This design was run with modified .lib files in place of the original ASAP7 PDK's. Gate delays, capacitances and power were changed (see the excerpt below), so these are not the results of the original ASAP7. The PDK's .lef, .gds and wire RC files are unchanged.

## src/rtl/fire_scheduler.sv

```systemverilog
// Fire-enable scheduler for generated synchronous circuit models: picks which excited signals
// fire each cycle and flags quiescence/deadlock. Define SCHED_STEP_EN to add the `step` input.
module fire_scheduler #(
   parameter int unsigned N       = 8,
   parameter int unsigned TIMEOUT = 16,
   parameter logic [15:0] SEED    = 16'hACE1,
   parameter int unsigned CW      = 16
) (
   input  logic          clk,
   input  logic          reset,
   input  logic          start,
   input  logic [1:0]    mode,
   input  logic [N-1:0]  excited,
   input  logic [N-1:0]  allow,
`ifdef SCHED_STEP_EN
   input  logic          step,
`endif
   output logic [N-1:0]  ena,
   output logic          busy,
   output logic          stable,
   output logic          halted,
   output logic [CW-1:0] fire_count
);

   localparam int unsigned IW = $clog2(N);
   localparam int unsigned BW = (TIMEOUT > 1) ? $clog2(TIMEOUT) : 1;
   localparam logic [15:0] SeedEff = (SEED == 16'h0000) ? 16'h0001 : SEED;
   localparam logic [BW-1:0] BlkMax = BW'(TIMEOUT - 1);

   if (N < 2 || N > 256) begin : g_bad_n
      $error("fire_scheduler: N must be in 2..256");
   end
   if (TIMEOUT < 1) begin : g_bad_timeout
      $error("fire_scheduler: TIMEOUT must be >= 1");
   end

   typedef enum logic [1:0] {StIdle, StRun, StDone, StHalt} state_e;

   state_e          state_q, state_d;
   logic [IW-1:0]   ptr_q, ptr_d;
   logic [15:0]     lfsr_q, lfsr_d;
   logic [BW-1:0]   blk_q, blk_d;
   logic [CW-1:0]   fc_q, fc_d;

   logic            step_en;
   logic [N-1:0]    cand, mask, masked, pick_oh, sel;
   logic [255:0]    rep_full;
   logic [IW-1:0]   lfsr_start, pick_start, pick, ptr_next;
   logic [15:0]     lfsr_next;
   logic            run_act;

`ifdef SCHED_STEP_EN
   assign step_en = step;
`else
   assign step_en = 1'b1;
`endif

   // First set bit of c at or above s, wrapping past N-1 back to 0.
   function automatic logic [IW-1:0] first_from(input logic [N-1:0] c, input logic [IW-1:0] s);
      logic [IW-1:0] r;
      logic          found;
      int unsigned   j;
      r     = s;
      found = 1'b0;
      for (int unsigned k = 0; k < N; k++) begin
         j = (32'(s) + k) % N;
         if (!found && c[IW'(j)]) begin
            found = 1'b1;
            r     = IW'(j);
         end
      end
      return r;
   endfunction

   assign rep_full   = {16{lfsr_q}};
   assign mask       = rep_full[N-1:0];
   assign lfsr_next  = (lfsr_q >> 1) ^ (lfsr_q[0] ? 16'hB400 : 16'h0000);
   assign lfsr_start = IW'(32'(lfsr_q) % N);

   always_comb begin
      cand       = excited & allow;
      masked     = cand & mask;
      pick_start = (mode == 2'd0) ? ptr_q : lfsr_start;
      pick       = first_from(cand, pick_start);
      pick_oh    = N'(1) << pick;
      ptr_next   = (pick == IW'(N - 1)) ? '0 : pick + 1'b1;
      unique case (mode)
         2'd2:    sel = cand;
         2'd3:    sel = (masked != '0) ? masked : pick_oh;
         default: sel = pick_oh;
      endcase
      run_act = (state_q == StRun) && step_en;
      ena     = (run_act && cand != '0) ? sel : '0;
   end

   always_comb begin
      state_d = state_q;
      ptr_d   = ptr_q;
      lfsr_d  = lfsr_q;
      blk_d   = blk_q;
      fc_d    = fc_q;
      unique case (state_q)
         StRun: begin
            if (step_en) begin
               lfsr_d = lfsr_next;
               if (excited == '0) begin
                  state_d = StDone;
               end else if (cand == '0) begin
                  if (blk_q == BlkMax) state_d = StHalt;
                  else                 blk_d   = blk_q + 1'b1;
               end else begin
                  blk_d = '0;
                  if (mode == 2'd0) ptr_d = ptr_next;
                  if (fc_q != '1)   fc_d  = fc_q + 1'b1;
               end
            end
         end
         default: begin
            if (start) begin
               state_d = StRun;
               fc_d    = '0;
               blk_d   = '0;
            end
         end
      endcase
   end

   always_ff @(posedge clk or negedge reset) begin
      if (!reset) begin
         state_q <= StIdle;
         ptr_q   <= '0;
         lfsr_q  <= SeedEff;
         blk_q   <= '0;
         fc_q    <= '0;
      end else begin
         state_q <= state_d;
         ptr_q   <= ptr_d;
         lfsr_q  <= lfsr_d;
         blk_q   <= blk_d;
         fc_q    <= fc_d;
      end
   end

   assign busy       = (state_q == StRun);
   assign stable     = (state_q == StDone);
   assign halted     = (state_q == StHalt);
   assign fire_count = fc_q;

endmodule

```

## config.mk

```make
export PLATFORM = asap7
export DESIGN_NAME = fire_scheduler
export DESIGN_NICKNAME = d
export VERILOG_FILES = /design/src/rtl/fire_scheduler.sv
export SDC_FILE = /design/constraint.sdc
export NUM_CORES = 1
export LEC_CHECK = 0
export BC_NLDM_LIB_FILES = /design/modified/asap7sc7p5t_AO_RVT_FF_nldm_211120.lib /design/modified/asap7sc7p5t_INVBUF_RVT_FF_nldm_220122.lib /design/modified/asap7sc7p5t_OA_RVT_FF_nldm_211120.lib /design/modified/asap7sc7p5t_SIMPLE_RVT_FF_nldm_211120.lib /design/modified/asap7sc7p5t_SEQ_RVT_FF_nldm_220123.lib
export BUFFER_PORTS_ARGS = -buffer_cell BUFx2_ASAP7_75t_R
export CAP_MARGIN = 20
export CELL_PAD_IN_SITES_DETAIL_PLACEMENT = 0
export CELL_PAD_IN_SITES_GLOBAL_PLACEMENT = 1
export CORE_MARGIN = 3
export CORE_UTILIZATION = 46
export CORNER = BC
export CTS_CLUSTER_SIZE = 10
export DETAILED_ROUTE_END_ITERATION = 10
export PLACE_DENSITY = 0.88
export SETUP_SLACK_MARGIN = 20.0
export SYNTH_ARGS = -nofsm -noshare
export SYNTH_HDL_FRONTEND = slang
export SYNTH_SLANG_ARGS = --single-unit
```

## constraint.sdc

```tcl
# times in ps, capacitances in fF
create_clock -name clk -period 860 [get_ports clk]
set_input_delay 86 -clock clk [delete_from_list [all_inputs] [get_ports clk]]
set_output_delay 86 -clock clk [all_outputs]
set_load 0.5 [all_outputs]
```

## asap7_excerpts/config.mk

```make
# From asap7/config.mk (excerpt)
# The design's config.mk overrides what is set with ?=.
export DONT_USE_CELLS          = *x1p*_ASAP7* *xp*_ASAP7*
export DONT_USE_CELLS          += SDF* ICG*
export IO_PLACER_H             ?= M4
export IO_PLACER_V             ?= M5
export PLACE_DENSITY ?= 0.60
export MIN_ROUTING_LAYER       ?= M2
export MIN_CLK_ROUTING_LAYER   ?= M4
export MAX_ROUTING_LAYER       ?= M7
```

## asap7_excerpts/tech.lef

```lef
# From asap7/lef/asap7_tech_1x_201209.lef (excerpt)
LAYER M1
  TYPE ROUTING ;
  DIRECTION VERTICAL ;
  PITCH 0.036 ;
  WIDTH 0.018 ;
END M1
LAYER M2
  TYPE ROUTING ;
  DIRECTION HORIZONTAL ;
  WIDTH 0.018 ;
  PITCH 0.045 0.036 ;
END M2
LAYER M3
  TYPE ROUTING ;
  DIRECTION VERTICAL ;
  PITCH 0.036 ;
  WIDTH 0.018 ;
END M3
LAYER M4
  TYPE ROUTING ;
  DIRECTION HORIZONTAL ;
  PITCH 0.048 ;
  WIDTH 0.024 ;
END M4
LAYER M5
  TYPE ROUTING ;
  DIRECTION VERTICAL ;
  PITCH 0.048 ;
  WIDTH 0.024 ;
END M5
LAYER M6
  TYPE ROUTING ;
  DIRECTION HORIZONTAL ;
  PITCH 0.064 ;
  WIDTH 0.032 ;
END M6
LAYER M7
  TYPE ROUTING ;
  DIRECTION VERTICAL ;
  PITCH 0.064 ;
  WIDTH 0.032 ;
  TYPE ROUTING ;
  DIRECTION VERTICAL ;
END M7
# From asap7/lef/asap7sc7p5t_28_R_1x_220121a.lef (excerpt)
SITE asap7sc7p5t
  CLASS CORE ;
  SIZE 0.054 BY 0.270 ;
END asap7sc7p5t
```

## asap7_excerpts/setRC.tcl

```tcl
# From asap7/setRC.tcl (excerpt)
# Resistance in kohm and capacitance in fF, per um of wire. Final timing uses extracted values instead.
set_layer_rc -layer M2 -resistance 4.62311E-02 -capacitance 1.84542E-01
set_layer_rc -layer M3 -resistance 3.63251E-02 -capacitance 1.53955E-01
set_layer_rc -layer M4 -resistance 2.03083E-02 -capacitance 1.89434E-01
set_layer_rc -layer M5 -resistance 1.93005E-02 -capacitance 1.71593E-01
set_layer_rc -layer M6 -resistance 1.18619E-02 -capacitance 1.76146E-01
set_layer_rc -layer M7 -resistance 1.25311E-02 -capacitance 1.47030E-01
set_wire_rc -signal -resistance 3.23151E-02 -capacitance 1.73323E-01
set_wire_rc -clock -resistance 5.13971E-02 -capacitance 1.44549E-01
```

## asap7_excerpts/modified/cells.lib

```liberty
/* modified .lib: these are not the original PDK's values */
/* An excerpt, not the whole library; the values are the modified ones that the flow read. It holds,
   for a selection of cell families, the type with the most total area after synthesis. It also
   covers part of the worst setup path after synthesis. Some of that path's arcs have their delay
   table, with only the index points near the path's slews and loads. Where several tables fit an
   arc's edges, the slowest sets its delay; tables that set no delay on this path are left out. The
   other tables are samples, cut to their first index points. All files have the units and
   conditions of the first. Everything else is left out. */
/* /design/modified/asap7sc7p5t_AO_RVT_FF_nldm_211120.lib (modified) */
library (asap7sc7p5t_AO_RVT_FF_nldm_211120) {
  delay_model : table_lookup;
  capacitive_load_unit (1,ff);
  leakage_power_unit : "1pW";
  time_unit : "1ps";
  voltage_unit : "1V";
  input_threshold_pct_fall : 50;
  input_threshold_pct_rise : 50;
  nom_voltage : 0.77;
  output_threshold_pct_fall : 50;
  output_threshold_pct_rise : 50;
  slew_lower_threshold_pct_fall : 10;
  slew_lower_threshold_pct_rise : 10;
  slew_upper_threshold_pct_fall : 90;
  slew_upper_threshold_pct_rise : 90;
  lu_table_template (delay_template_7x7_x1) {
    variable_1 : input_net_transition;
    variable_2 : total_output_net_capacitance;
  }
  cell (AO21x1_ASAP7_75t_R) {
    area : 0.08748;
    leakage_power () {
      value : 186.174;
    }
    pin (Y) {
      direction : output;
      function : "(A1 * A2) + (B)";
      timing () {
        related_pin : "B";
        timing_sense : positive_unate;
        timing_type : combinational;
        when : "(!A1 * A2)";
        cell_fall (delay_template_7x7_x1) {
          index_1 ("5, 10, 20");
          index_2 ("0.72, 1.44");
          values ( \
            "14.5363, 16.6538", \
            "15.6177, 17.7368", \
            "17.6436, 19.7838" \
          );
        }
      }
    }
    pin (A1) {
      direction : input;
      capacitance : 0.465006;
      rise_capacitance : 0.465006;
      fall_capacitance : 0.458698;
    }
    pin (A2) {
      direction : input;
      capacitance : 0.47563;
      rise_capacitance : 0.47563;
      fall_capacitance : 0.475501;
    }
    pin (B) {
      direction : input;
      capacitance : 0.475847;
      rise_capacitance : 0.470113;
      fall_capacitance : 0.475847;
    }
  }
}
/* /design/modified/asap7sc7p5t_INVBUF_RVT_FF_nldm_220122.lib (modified) */
library (asap7sc7p5t_INVBUF_RVT_FF_nldm_211120) {
  lu_table_template (delay_template_7x7_x1) {
    variable_1 : input_net_transition;
    variable_2 : total_output_net_capacitance;
  }
  cell (BUFx2_ASAP7_75t_R) {
    area : 0.0729;
    leakage_power () {
      value : 134.817;
    }
    pin (Y) {
      direction : output;
      function : "A";
    }
    pin (A) {
      direction : input;
      capacitance : 0.502027;
      rise_capacitance : 0.502027;
      fall_capacitance : 0.501734;
    }
  }
  cell (BUFx4f_ASAP7_75t_R) {
    area : 0.11664;
    pin (Y) {
      direction : output;
      function : "A";
      timing () {
        related_pin : "A";
        timing_sense : positive_unate;
        timing_type : combinational;
        cell_fall (delay_template_7x7_x1) {
          index_1 ("5, 10");
          index_2 ("5.76, 11.52");
          values ( \
            "14.2559, 17.8418", \
            "15.8629, 19.4421" \
          );
        }
      }
    }
    pin (A) {
      direction : input;
      capacitance : 0.948256;
      rise_capacitance : 0.948256;
      fall_capacitance : 0.947769;
    }
  }
  cell (INVx1_ASAP7_75t_R) {
    area : 0.04374;
    leakage_power () {
      value : 37.1825;
    }
    pin (Y) {
      direction : output;
      function : "!A";
      timing () {
        related_pin : "A";
        timing_sense : negative_unate;
        timing_type : combinational;
        cell_rise (delay_template_7x7_x1) {
          index_1 ("5, 10");
          index_2 ("0.72, 1.44, 2.88");
          values ( \
            "8.13393, 11.2268, 17.283", \
            "10.4487, 13.8604, 19.8894" \
          );
        }
      }
    }
    pin (A) {
      direction : input;
      capacitance : 0.526461;
      rise_capacitance : 0.526432;
      fall_capacitance : 0.526461;
    }
  }
}
/* /design/modified/asap7sc7p5t_OA_RVT_FF_nldm_211120.lib (modified) */
library (asap7sc7p5t_OA_RVT_FF_nldm_211120) {
  lu_table_template (delay_template_7x7_x1) {
    variable_1 : input_net_transition;
    variable_2 : total_output_net_capacitance;
  }
  power_lut_template (power_template_7x7_x1) {
    variable_1 : input_transition_time;
    variable_2 : total_output_net_capacitance;
  }
  cell (OA211x2_ASAP7_75t_R) {
    area : 0.11664;
    pin (Y) {
      direction : output;
      function : "(A1 * B * C) + (A2 * B * C)";
      timing () {
        related_pin : "A1";
        timing_sense : positive_unate;
        timing_type : combinational;
        cell_fall (delay_template_7x7_x1) {
          index_1 ("5, 10, 20");
          index_2 ("1.44, 2.88");
          values ( \
            "25.6958, 28.8977", \
            "26.8893, 30.1067", \
            "29.3679, 32.5658" \
          );
        }
      }
    }
    pin (A1) {
      direction : input;
      capacitance : 0.438344;
      rise_capacitance : 0.434678;
      fall_capacitance : 0.438344;
    }
    pin (A2) {
      direction : input;
      capacitance : 0.462039;
      rise_capacitance : 0.461754;
      fall_capacitance : 0.462039;
    }
    pin (B) {
      direction : input;
      capacitance : 0.353984;
      rise_capacitance : 0.353984;
      fall_capacitance : 0.348536;
    }
    pin (C) {
      direction : input;
      capacitance : 0.362281;
      rise_capacitance : 0.362281;
      fall_capacitance : 0.355705;
    }
  }
  cell (OA21x2_ASAP7_75t_R) {
    area : 0.10206;
    leakage_power () {
      value : 209.556;
    }
    pin (Y) {
      direction : output;
      function : "(A1 * B) + (A2 * B)";
      internal_power () {
        related_pin : "B";
        when : "(!A1 * A2)";
        rise_power (power_template_7x7_x1) {
          index_1 ("5, 10");
          index_2 ("1.44, 2.88, 5.76");
          values ( \
            "0.207834, 0.217452, 0.22817", \
            "0.202186, 0.211166, 0.222454" \
          );
        }
      }
    }
    pin (A1) {
      direction : input;
      capacitance : 0.500869;
      rise_capacitance : 0.494197;
      fall_capacitance : 0.500869;
    }
    pin (A2) {
      direction : input;
      capacitance : 0.525277;
      rise_capacitance : 0.525277;
      fall_capacitance : 0.525221;
    }
    pin (B) {
      direction : input;
      capacitance : 0.51542;
      rise_capacitance : 0.51542;
      fall_capacitance : 0.509694;
    }
  }
}
/* /design/modified/asap7sc7p5t_SIMPLE_RVT_FF_nldm_211120.lib (modified) */
library (asap7sc7p5t_SIMPLE_RVT_FF_nldm_250407) {
  lu_table_template (delay_template_7x7) {
    variable_1 : input_net_transition;
    variable_2 : total_output_net_capacitance;
  }
  power_lut_template (power_template_7x7) {
    variable_1 : input_transition_time;
    variable_2 : total_output_net_capacitance;
  }
  cell (AND3x1_ASAP7_75t_R) {
    area : 0.08748;
    cell_leakage_power : 76.0891;
    leakage_power () {
      value : 76.0891;
    }
    pin (Y) {
      direction : output;
      function : "(A * B * C)";
    }
    pin (A) {
      direction : input;
      capacitance : 0.542257;
      rise_capacitance : 0.54151;
      fall_capacitance : 0.542257;
    }
    pin (B) {
      direction : input;
      capacitance : 0.508331;
      rise_capacitance : 0.508331;
      fall_capacitance : 0.499059;
    }
    pin (C) {
      direction : input;
      capacitance : 0.535696;
      rise_capacitance : 0.535696;
      fall_capacitance : 0.525787;
    }
  }
  cell (AND5x1_ASAP7_75t_R) {
    area : 0.11664;
    pin (Y) {
      direction : output;
      function : "(A * B * C * D * E)";
      timing () {
        related_pin : "E";
        timing_sense : positive_unate;
        timing_type : combinational;
        cell_rise (delay_template_7x7) {
          index_1 ("20, 40");
          index_2 ("5.76, 11.52");
          values ( \
            "66.4658, 90.0137", \
            "68.6853, 92.3137" \
          );
        }
      }
    }
    pin (A) {
      direction : input;
      capacitance : 0.469598;
      rise_capacitance : 0.468049;
      fall_capacitance : 0.469598;
    }
    pin (B) {
      direction : input;
      capacitance : 0.432462;
      rise_capacitance : 0.432462;
      fall_capacitance : 0.424054;
    }
    pin (C) {
      direction : input;
      capacitance : 0.43129;
      rise_capacitance : 0.43129;
      fall_capacitance : 0.422131;
    }
    pin (D) {
      direction : input;
      capacitance : 0.431022;
      rise_capacitance : 0.431022;
      fall_capacitance : 0.421362;
    }
    pin (E) {
      direction : input;
      capacitance : 0.465136;
      rise_capacitance : 0.465136;
      fall_capacitance : 0.454755;
    }
  }
  cell (NAND2x1_ASAP7_75t_R) {
    area : 0.08748;
    cell_leakage_power : 136.553;
    leakage_power () {
      value : 136.553;
    }
    pin (Y) {
      direction : output;
      function : "(!A) + (!B)";
      timing () {
        related_pin : "A";
        timing_sense : negative_unate;
        timing_type : combinational;
        cell_rise (delay_template_7x7) {
          index_1 ("5, 10");
          index_2 ("0.72, 1.44, 2.88");
          values ( \
            "7.28964, 9.17177, 12.8303", \
            "8.83034, 10.7237, 14.4072" \
          );
        }
      }
      internal_power () {
        related_pin : "B";
        rise_power (power_template_7x7) {
          index_1 ("5, 10, 20");
          index_2 ("0.72, 1.44, 2.88");
          values ( \
            "0.251222, 0.274667, 0.296119", \
            "0.22913, 0.24947, 0.27313", \
            "0.221319, 0.233488, 0.249813" \
          );
        }
      }
    }
    pin (A) {
      direction : input;
      capacitance : 0.949502;
      rise_capacitance : 0.949502;
      fall_capacitance : 0.919873;
    }
    pin (B) {
      direction : input;
      capacitance : 0.950884;
      rise_capacitance : 0.949467;
      fall_capacitance : 0.950884;
    }
  }
  cell (NOR2x1_ASAP7_75t_R) {
    area : 0.08748;
    cell_leakage_power : 49.084;
    leakage_power () {
      value : 49.084;
    }
    pin (Y) {
      direction : output;
      function : "(!A * !B)";
      timing () {
        related_pin : "A";
        timing_sense : negative_unate;
        timing_type : combinational;
        cell_rise (delay_template_7x7) {
          index_1 ("5, 10, 20");
          index_2 ("0.72, 1.44, 2.88");
          values ( \
            "8.51189, 10.8817, 15.5169", \
            "10.0408, 12.4863, 17.1446", \
            "12.0106, 14.9263, 20.1024" \
          );
        }
      }
    }
    pin (A) {
      direction : input;
      capacitance : 0.860658;
      rise_capacitance : 0.831673;
      fall_capacitance : 0.860658;
    }
    pin (B) {
      direction : input;
      capacitance : 0.87231;
      rise_capacitance : 0.87231;
      fall_capacitance : 0.870762;
    }
  }
  cell (OR3x1_ASAP7_75t_R) {
    area : 0.08748;
    cell_leakage_power : 94.6487;
    leakage_power () {
      value : 94.6487;
    }
    pin (Y) {
      direction : output;
      function : "(A) + (B) + (C)";
      timing () {
        related_pin : "A";
        timing_sense : positive_unate;
        timing_type : combinational;
        cell_rise (delay_template_7x7) {
          index_1 ("5, 10, 20");
          index_2 ("0.72, 1.44, 2.88, 5.76");
          values ( \
            "9.68596, 11.7041, 15.4868, 22.8579", \
            "11.0504, 13.0711, 16.8611, 24.2418", \
            "12.9142, 14.964, 18.8059, 26.203" \
          );
        }
      }
    }
    pin (A) {
      direction : input;
      capacitance : 0.444513;
      rise_capacitance : 0.444513;
      fall_capacitance : 0.443678;
    }
    pin (B) {
      direction : input;
      capacitance : 0.416967;
      rise_capacitance : 0.408993;
      fall_capacitance : 0.416967;
    }
    pin (C) {
      direction : input;
      capacitance : 0.439462;
      rise_capacitance : 0.430551;
      fall_capacitance : 0.439462;
    }
  }
  cell (TIEHIx1_ASAP7_75t_R) {
    area : 0.04374;
    cell_leakage_power : 1.107;
    leakage_power () {
      value : 1.107;
    }
    pin (H) {
      direction : output;
      function : "1";
    }
  }
  cell (XNOR2x1_ASAP7_75t_R) {
    area : 0.17496;
    pin (Y) {
      direction : output;
      function : "(A * B) + (!A * !B)";
      timing () {
        related_pin : "B";
        timing_sense : positive_unate;
        timing_type : combinational;
        when : "A";
        cell_rise (delay_template_7x7) {
          index_1 ("5, 10, 20");
          index_2 ("1.44, 2.88, 5.76");
          values ( \
            "17.5027, 20.2276, 24.9683", \
            "18.5249, 21.2541, 26.0147", \
            "20.4533, 23.204, 27.9749" \
          );
        }
      }
    }
    pin (A) {
      direction : input;
      capacitance : 1.26092;
      rise_capacitance : 1.22743;
      fall_capacitance : 1.26092;
    }
    pin (B) {
      direction : input;
      capacitance : 1.27443;
      rise_capacitance : 1.26371;
      fall_capacitance : 1.27443;
    }
  }
  cell (XNOR2x2_ASAP7_75t_R) {
    area : 0.16038;
    cell_leakage_power : 246.984;
    leakage_power () {
      value : 246.984;
    }
    pin (Y) {
      direction : output;
      function : "(A * B) + (!A * !B)";
    }
    pin (A) {
      direction : input;
      capacitance : 0.81168;
      rise_capacitance : 0.806873;
      fall_capacitance : 0.81168;
    }
    pin (B) {
      direction : input;
      capacitance : 0.760755;
      rise_capacitance : 0.760755;
      fall_capacitance : 0.688663;
    }
  }
}
/* /design/modified/asap7sc7p5t_SEQ_RVT_FF_nldm_220123.lib (modified) */
library (asap7sc7p5t_SEQ_RVT_FF_nldm_220123) {
  lu_table_template (delay_template_7x7) {
    variable_1 : input_net_transition;
    variable_2 : total_output_net_capacitance;
  }
  power_lut_template (passive_power_template_7x1) {
    variable_1 : input_transition_time;
  }
  cell (DFFASRHQNx1_ASAP7_75t_R) {
    area : 0.37908;
    leakage_power () {
      value : 253.592;
    }
    pin (QN) {
      direction : output;
      function : "IQN";
      timing () {
        related_pin : "CLK";
        timing_sense : non_unate;
        timing_type : rising_edge;
        cell_rise (delay_template_7x7) {
          index_1 ("5, 10, 20");
          index_2 ("0.72, 1.44");
          values ( \
            "59.4797, 65.166", \
            "61.919, 67.6216", \
            "66.2785, 71.9818" \
          );
        }
      }
    }
    pin (CLK) {
      direction : input;
      capacitance : 0.362269;
      rise_capacitance : 0.362269;
      fall_capacitance : 0.36213;
      internal_power () {
        when : "(!D * !RESETN * !SETN * !QN)";
        rise_power (passive_power_template_7x1) {
          index_1 ("5, 10");
          values ( \
            "0.357915, 0.352736" \
          );
        }
      }
    }
    pin (D) {
      direction : input;
      capacitance : 0.448869;
      rise_capacitance : 0.448869;
      fall_capacitance : 0.446768;
    }
    pin (RESETN) {
      direction : input;
      capacitance : 0.578094;
      rise_capacitance : 0.578094;
      fall_capacitance : 0.576218;
    }
    pin (SETN) {
      direction : input;
      capacitance : 0.838411;
      rise_capacitance : 0.836719;
      fall_capacitance : 0.838411;
    }
    ff (IQN,IQNN) {
      clear : "!SETN";
      clocked_on : "CLK";
      next_state : "!D";
      preset : "!RESETN";
    }
  }
}
```

# results with the modified .lib
Yosys cells after proc, flatten, opt, wreduce, memory -nomap -nowiden
Cells that the tools add are included.
Storage, ports and cells
  logic and storage cells: 119
  register bits: 41
  latch bits: 0
  input port bits: 21
  memory bits (read-only): 0
  memories: 0
  memory bits (writable): 0
Cells by class
  multiplexer cells: 51
  add/subtract/negate cells: 10
  bitwise gates (word level): 5
  reduce and logical (&&, ||, !) cells: 25
  div/mod/pow operators: 0
  eq/ne operators: 14
  shifts and indexed selects: 1
  multipliers: 0
  magnitude comparators: 8
Operator list (count)
  16-bit 2-to-1 mux: 6
  3-bit by 4-bit less-than comparator with 1-bit output (second input constant): 8
  3-bit 2-to-1 mux: 9
  1-bit binary-select mux with 3-bit select: 8
  4-bit 2-to-1 mux: 5
  16-bit by 1-bit adder with 16-bit output (second input constant): 1
  8-bit bitwise AND: 2
  8-bit zero test: 2
  8-bit 2-to-1 mux: 2
  16-bit != test (second input constant): 1
  8-bit one-hot mux with 2 select lines: 1
  8-bit nonzero test: 2
  15-bit by 16-bit bitwise XOR with 16-bit output: 1
  1-bit 2-to-1 mux: 15
  3-bit adder (second input constant): 4
  2-bit 2-to-1 mux: 5
  2-bit == test (second input constant): 4
  1-bit logical AND: 8
  4-bit AND reduction: 2
  1-bit by 3-bit << shifter with 8-bit output (first input constant): 1
  1-bit zero test: 7
  3-bit by 1-bit adder with 3-bit output (second input constant): 2
  3-bit by 2-bit adder with 3-bit output (second input constant): 2
  3-bit by 1-bit != test with 1-bit output (second input constant): 2
  11 further kinds: 14

Depth between registers and ports, before layout
  word-level depth: 30
  depth in mapped cells: 13
  mapped depth without buffers: 11

Least setup slack after synthesis
No wires, ideal clock.
  path kind: input port to output port
  from: input mode[0]
  to: output ena[4]
  path slack: 375.2 ps
  cell stages on the path: 12
  required time: 774.0 ps
  buffers on the path: 2
  arrival: 398.8 ps
  path through: BUFx6f > BUFx4f > OA211x2 > AO21x1 > XNOR2x2 > OR3x1 > AND4x1 > AND5x2 > AO221x2 > XNOR2x1 > AND5x1 > OA21x2
Between the ends
  cells in the longest elaborated chain, start to end: 30
RTL lines
  from (decl): RTL line 12  | input logic [1:0] mode,
  branches (longest 28 deep; another with 3-bit by 1-bit adder with 3-bit output)
  8-bit one-hot mux with 2 select lines (*): RTL line 87  | unique case (mode)
  8-bit 2-to-1 mux (*): RTL line 93  | ena = (run_act && cand != '0) ? sel : '0;
  to (decl): RTL line 18  | output logic [N-1:0] ena,
Mark *: on every way between the ends. The select of a mux whose other input is x is not followed.

Final worst setup path
  from: register lfsr_q[0]
  to: output ena[6]
Between the ends
  cells in the longest elaborated chain, start to end: 29
RTL lines
  from (decl): RTL line 41  | logic [15:0] lfsr_q, lfsr_d;
  from (signal assigned): RTL line 138  | lfsr_q <= lfsr_d;
  branches (longest 27 deep; another with 3-bit by 1-bit adder with 3-bit output)
  8-bit one-hot mux with 2 select lines (*): RTL line 87
  8-bit 2-to-1 mux (*): RTL line 93
Marks and branches as above.

Use of the excerpt's cells after synthesis
Cells by type
  DFFASRHQNx1: count 41, area of all instances 15.542 µm²
  NAND2x1: count 31, area of all instances 2.712 µm²
  OA21x2: count 26, area of all instances 2.654 µm²
  OA211x2: count 22, area of all instances 2.566 µm²
  AND3x1: count 28, area of all instances 2.449 µm²
  AO21x1: count 28, area of all instances 2.449 µm²
  INVx1: count 27, area of all instances 1.181 µm²
  OR3x1: count 13, area of all instances 1.137 µm²
  NOR2x1: count 11, area of all instances 0.962 µm²
  BUFx2: count 9, area of all instances 0.656 µm²
  AND5x1: count 5, area of all instances 0.583 µm²
  XNOR2x2: count 3, area of all instances 0.481 µm²
  XNOR2x1: count 2, area of all instances 0.350 µm²
  BUFx4f: count 2, area of all instances 0.233 µm²
  TIEHIx1: count 1, area of all instances 0.044 µm²
  types not in the excerpt (27): count 146, area of all instances 19.085 µm²
  total: count 395, area of all instances 53.086 µm²

Slew, load and delay along the worst setup path after synthesis
No wires, ideal clock.
Launch
  path kind: input port to output port
  arrival at the input port: 86.0 ps
Arcs
  BUFx6f: arc A to Y, edges fall to fall, input slew 0.0 ps, fanout 7, output load 5.86 fF, cell delay 11.1 ps
  BUFx4f: arc A to Y, edges fall to fall, input slew 7.9 ps, fanout 10, output load 6.78 fF, cell delay 15.8 ps
  OA211x2: arc A1 to Y, edges fall to fall, input slew 11.2 ps, fanout 1, output load 0.48 fF, cell delay 25.0 ps
  AO21x1: arc B to Y, edges fall to fall, input slew 10.8 ps, fanout 2, output load 1.38 fF, cell delay 17.7 ps
  XNOR2x2: arc B to Y, edges fall to rise, input slew 10.0 ps, fanout 5, output load 3.85 fF, cell delay 28.2 ps
  OR3x1: arc A to Y, edges rise to rise, input slew 18.1 ps, fanout 3, output load 2.00 fF, cell delay 16.1 ps
  AND4x1: arc D to Y, edges rise to rise, input slew 13.9 ps, fanout 3, output load 1.92 fF, cell delay 40.0 ps
  AND5x2: arc D to Y, edges rise to rise, input slew 26.0 ps, fanout 4, output load 2.13 fF, cell delay 49.3 ps
  AO221x2: arc C to Y, edges rise to rise, input slew 21.6 ps, fanout 2, output load 2.53 fF, cell delay 21.9 ps
  XNOR2x1: arc B to Y, edges rise to rise, input slew 13.8 ps, fanout 6, output load 2.91 fF, cell delay 22.0 ps
  AND5x1: arc E to Y, edges rise to rise, input slew 25.6 ps, fanout 1, output load 0.49 fF, cell delay 45.5 ps
  OA21x2: arc A1 to Y, edges rise to rise, input slew 16.7 ps, fanout 1, output load 0.50 fF, cell delay 20.1 ps
End of the path
  arrival: 398.8 ps
  required time: 774.0 ps
  path slack: 375.2 ps

# results with the modified .lib
==> results_dict.tcl <==
set metrics [dict create \
    drive_above_1_share 0.333 \
    slew_headroom 0.497 \
    synth-seq-cells 41 \
    crit_end "ena[6]" \
    grt_pass1_vias 3766 \
    post_cts_resized 0 \
    drt-initial-drc-count 146 \
    synth_top_area_frac 0.293 \
    crit_path_max_fanout 15 \
    seq_area_frac_synth 0.293 \
    cts.reportedPaths.clkPinSlew_ps 15 \
    finalInstanceArea_um2 59.6 \
    io_pins 48 \
    seq_area_um2 15.5 \
    worstSetupPathType "reg2out" \
    drv_cap 0 \
    tightest_slew_ps 161 \
    rows 38 \
    cp.required_ps 774 \
    postCtsSetupBuffers 0 \
    peakVddDrop_mv 4.59 \
    grt_setup_unrepaired "no" \
    worst_setup_path_start_kind "flip-flop" \
    place_area_um2 58.8 \
    postRouteAntennaNets 0 \
    yosys.area.top_type "DFFASRHQNx1" \
    hold_class "in2async" \
    multi_input_area_um2 34.6 \
    start_util 0.484 \
    fp.dieH_um 16.7 \
    yosys_warnings 1 \
    die_x_um 16.7 \
    grt_pass1_wl_um 1910 \
    firstDrtPassIters 4 \
    power.leakage_nw 47.6 \
    grt_max_degree 42 \
    dp_hpwl_um 974 \
    hold_viol 0 \
    gp_congestion 0.578 \
    outcome "completed" \
    cp-end-kind "output port" \
    drc 0 \
    async_flop_share 1.00 \
    wl_um 1230 \
    cp-startpoint "lfsr_q[0]" \
    grt-ovfl-total 0 \
    netlist_instances 395 \
    power.density_mw_per_mm2 10100 \
    core_um2 110 \
    fin_util 0.544 \
    timing.fmax_ghz 1.68 \
    root_buffer "BUFx4" \
    worstPathArrival_ps 510 \
    syn_area_per_cell_um2 0.134 \
    reg2reg_setup_slack_ps 337 \
    viasPerCell 7.73 \
    fin_tns_setup_ps 0 \
    cts_made_buffers 5 \
    period_minus_slack_ps 596 \
    rr_endpoint "fire_count[12]" \
    setup_viol 0 \
    postCtsHoldBufs 0 \
    netlist_area_um2 53.1 \
    netlist_top_cells_area "DFFASRHQNx1, NAND2x1, OA21x2" \
    num_vias 4236 \
    clk_path_buf_depth 2 \
    fin_skew_ps 2.76 \
    r2r-start "state_q[0]" \
    period_share 0.693 \
    reg2regPathDepth 11 \
    maxSlewViolCount 0 \
    cts_tree "done" \
    syn_to_final_growth_pct 12.3 \
    htree_levels 2 \
    synth_ff_type "DFFASRHQNx1" \
    n_antenna_cell 0 \
    fillers 580 \
    avgRoutedWirePerCell_um 2.24 \
    grt_usage 0.0513 \
    synth_cell_type_count 42 \
    fin_nets 492 \
    clkSinkCount 41 \
    clk_latency_ps 39 \
    dieArea_um2 280 \
    portBuffers 47 \
]
==> how the worst min path moves through the flow <==
stage                          end  slack (ps)  cells past startpoint
floorplan                lfsr_q[0]          44                      0
global placement         lfsr_q[9]          54                      1
detailed placement       lfsr_q[9]          55                      1
CTS                 fire_count[11]          45                      1
global route        fire_count[11]          43                      1
finish              fire_count[11]          42                      1
==> synthesized netlist by cell type (5+ instances only) <==
cell type / number
OA211x2: 22
NOR3x1: 6
AO21x1: 28
AND2x2: 18
OR4x1: 11
AO211x2: 8
DFFASRHQNx1: 41
AND4x1: 12
OR3x1: 13
AND3x1: 28
OAI21x1: 12
OR2x2: 10
NOR2x1: 11
AOI21x1: 18
AOI211x1: 14
OA21x2: 26
AND5x1: 5
INVx1: 27
NAND2x1: 31
BUFx2: 9
==> placed cells by master (no fill, tap or decap), drive strengths merged <==
master	count
AO211	8
XNOR2	5
DFFASRHQN	41
OA22	1
AO31	3
AO21	28
NOR2	12
OA21	26
BUF	54
OR4	11
OR5	4
AOI22	2
AO32	2
AOI221	1
NAND3	2
OA211	22
OAI21	12
OA222	1
AND3	28
AND5	6
OR2	11
OR3	13
AOI211	14
AOI21	18
AND4	13
NOR3	6
TIEHI	41
AO221	6
AND2	18
INV	29
XOR2	3
NAND2	31
==> power breakdown <==
| group | total (mW) | internal, mW | leakage (nW) | switching [mW] |
|---|---|---|---|---|
| combinational | 0.417 | 0.239 | 40.4 | 0.179 |
| sequential | 0.141 | 0.110 | 6.26 | 0.0304 |
| clock | 0.0466 | 0.0272 | 0.949 | 0.0194 |
==> layout make-up <==
class	count	area share
multi-input combinational	307	0.580
sequential	41	0.261
clock inverter	1	0.00122
tap	76	0.0372
timing repair buffer	47	0.0575
clock buffer	7	0.0127
tie	41	0.0301
inverter	28	0.0210
==> layer usage <==
| layer | vias up | wire (µm) | track usage |
|---|---|---|---|
| M7 | - | 0 | 0 |
| M4 | 60 | 129 | 0.0199 |
| M5 | 0 | 62 | 0.0192 |
| M6 | 0 | 0 | 0 |
| M2 | 2351 | 437 | 0.110 |
| M1 | 1586 | - | - |
| M3 | 239 | 600 | 0.100 |
==> cell families after synthesis <==
| family | share of synthesized area |
|---|---|
| compound gates | 0.342 |
| other cells | 0.000824 |
| flops | 0.293 |
| buf+inv | 0.0552 |
| xor+xnor | 0.0247 |
| simple gates | 0.285 |
==> through the flow <==
step	power, mW	cells	setup slack, ps	hold WS, ps
after floorplan	0.498	435	375	44.5
after global placement	0.556	540	300	54.1
after detailed placement	0.559	540	296	54.9
after CTS	0.606	548	265	45.3
after global routing	0.632	548	242	42.8
final	0.604	548	264	41.6
==> flip-flops by register name (all words and copies together) (netlist names) <==
register    cells
blk_q           4
fire_count     16
lfsr_q         16
ptr_q           3
state_q         2
==> critical path: stages (launching register included) <==
cell         delay [ps]
DFFASRHQNx1         108
OA21x2               37
AO21x1               42
AOI211x1             40
OR3x1                35
AND4x1               28
AND5x2               40
AO221x2              32
NAND3x1              21
AND5x1               49
OA21x2               21
BUFx2                13
Note: power is estimated with default switching activity, not from simulation.
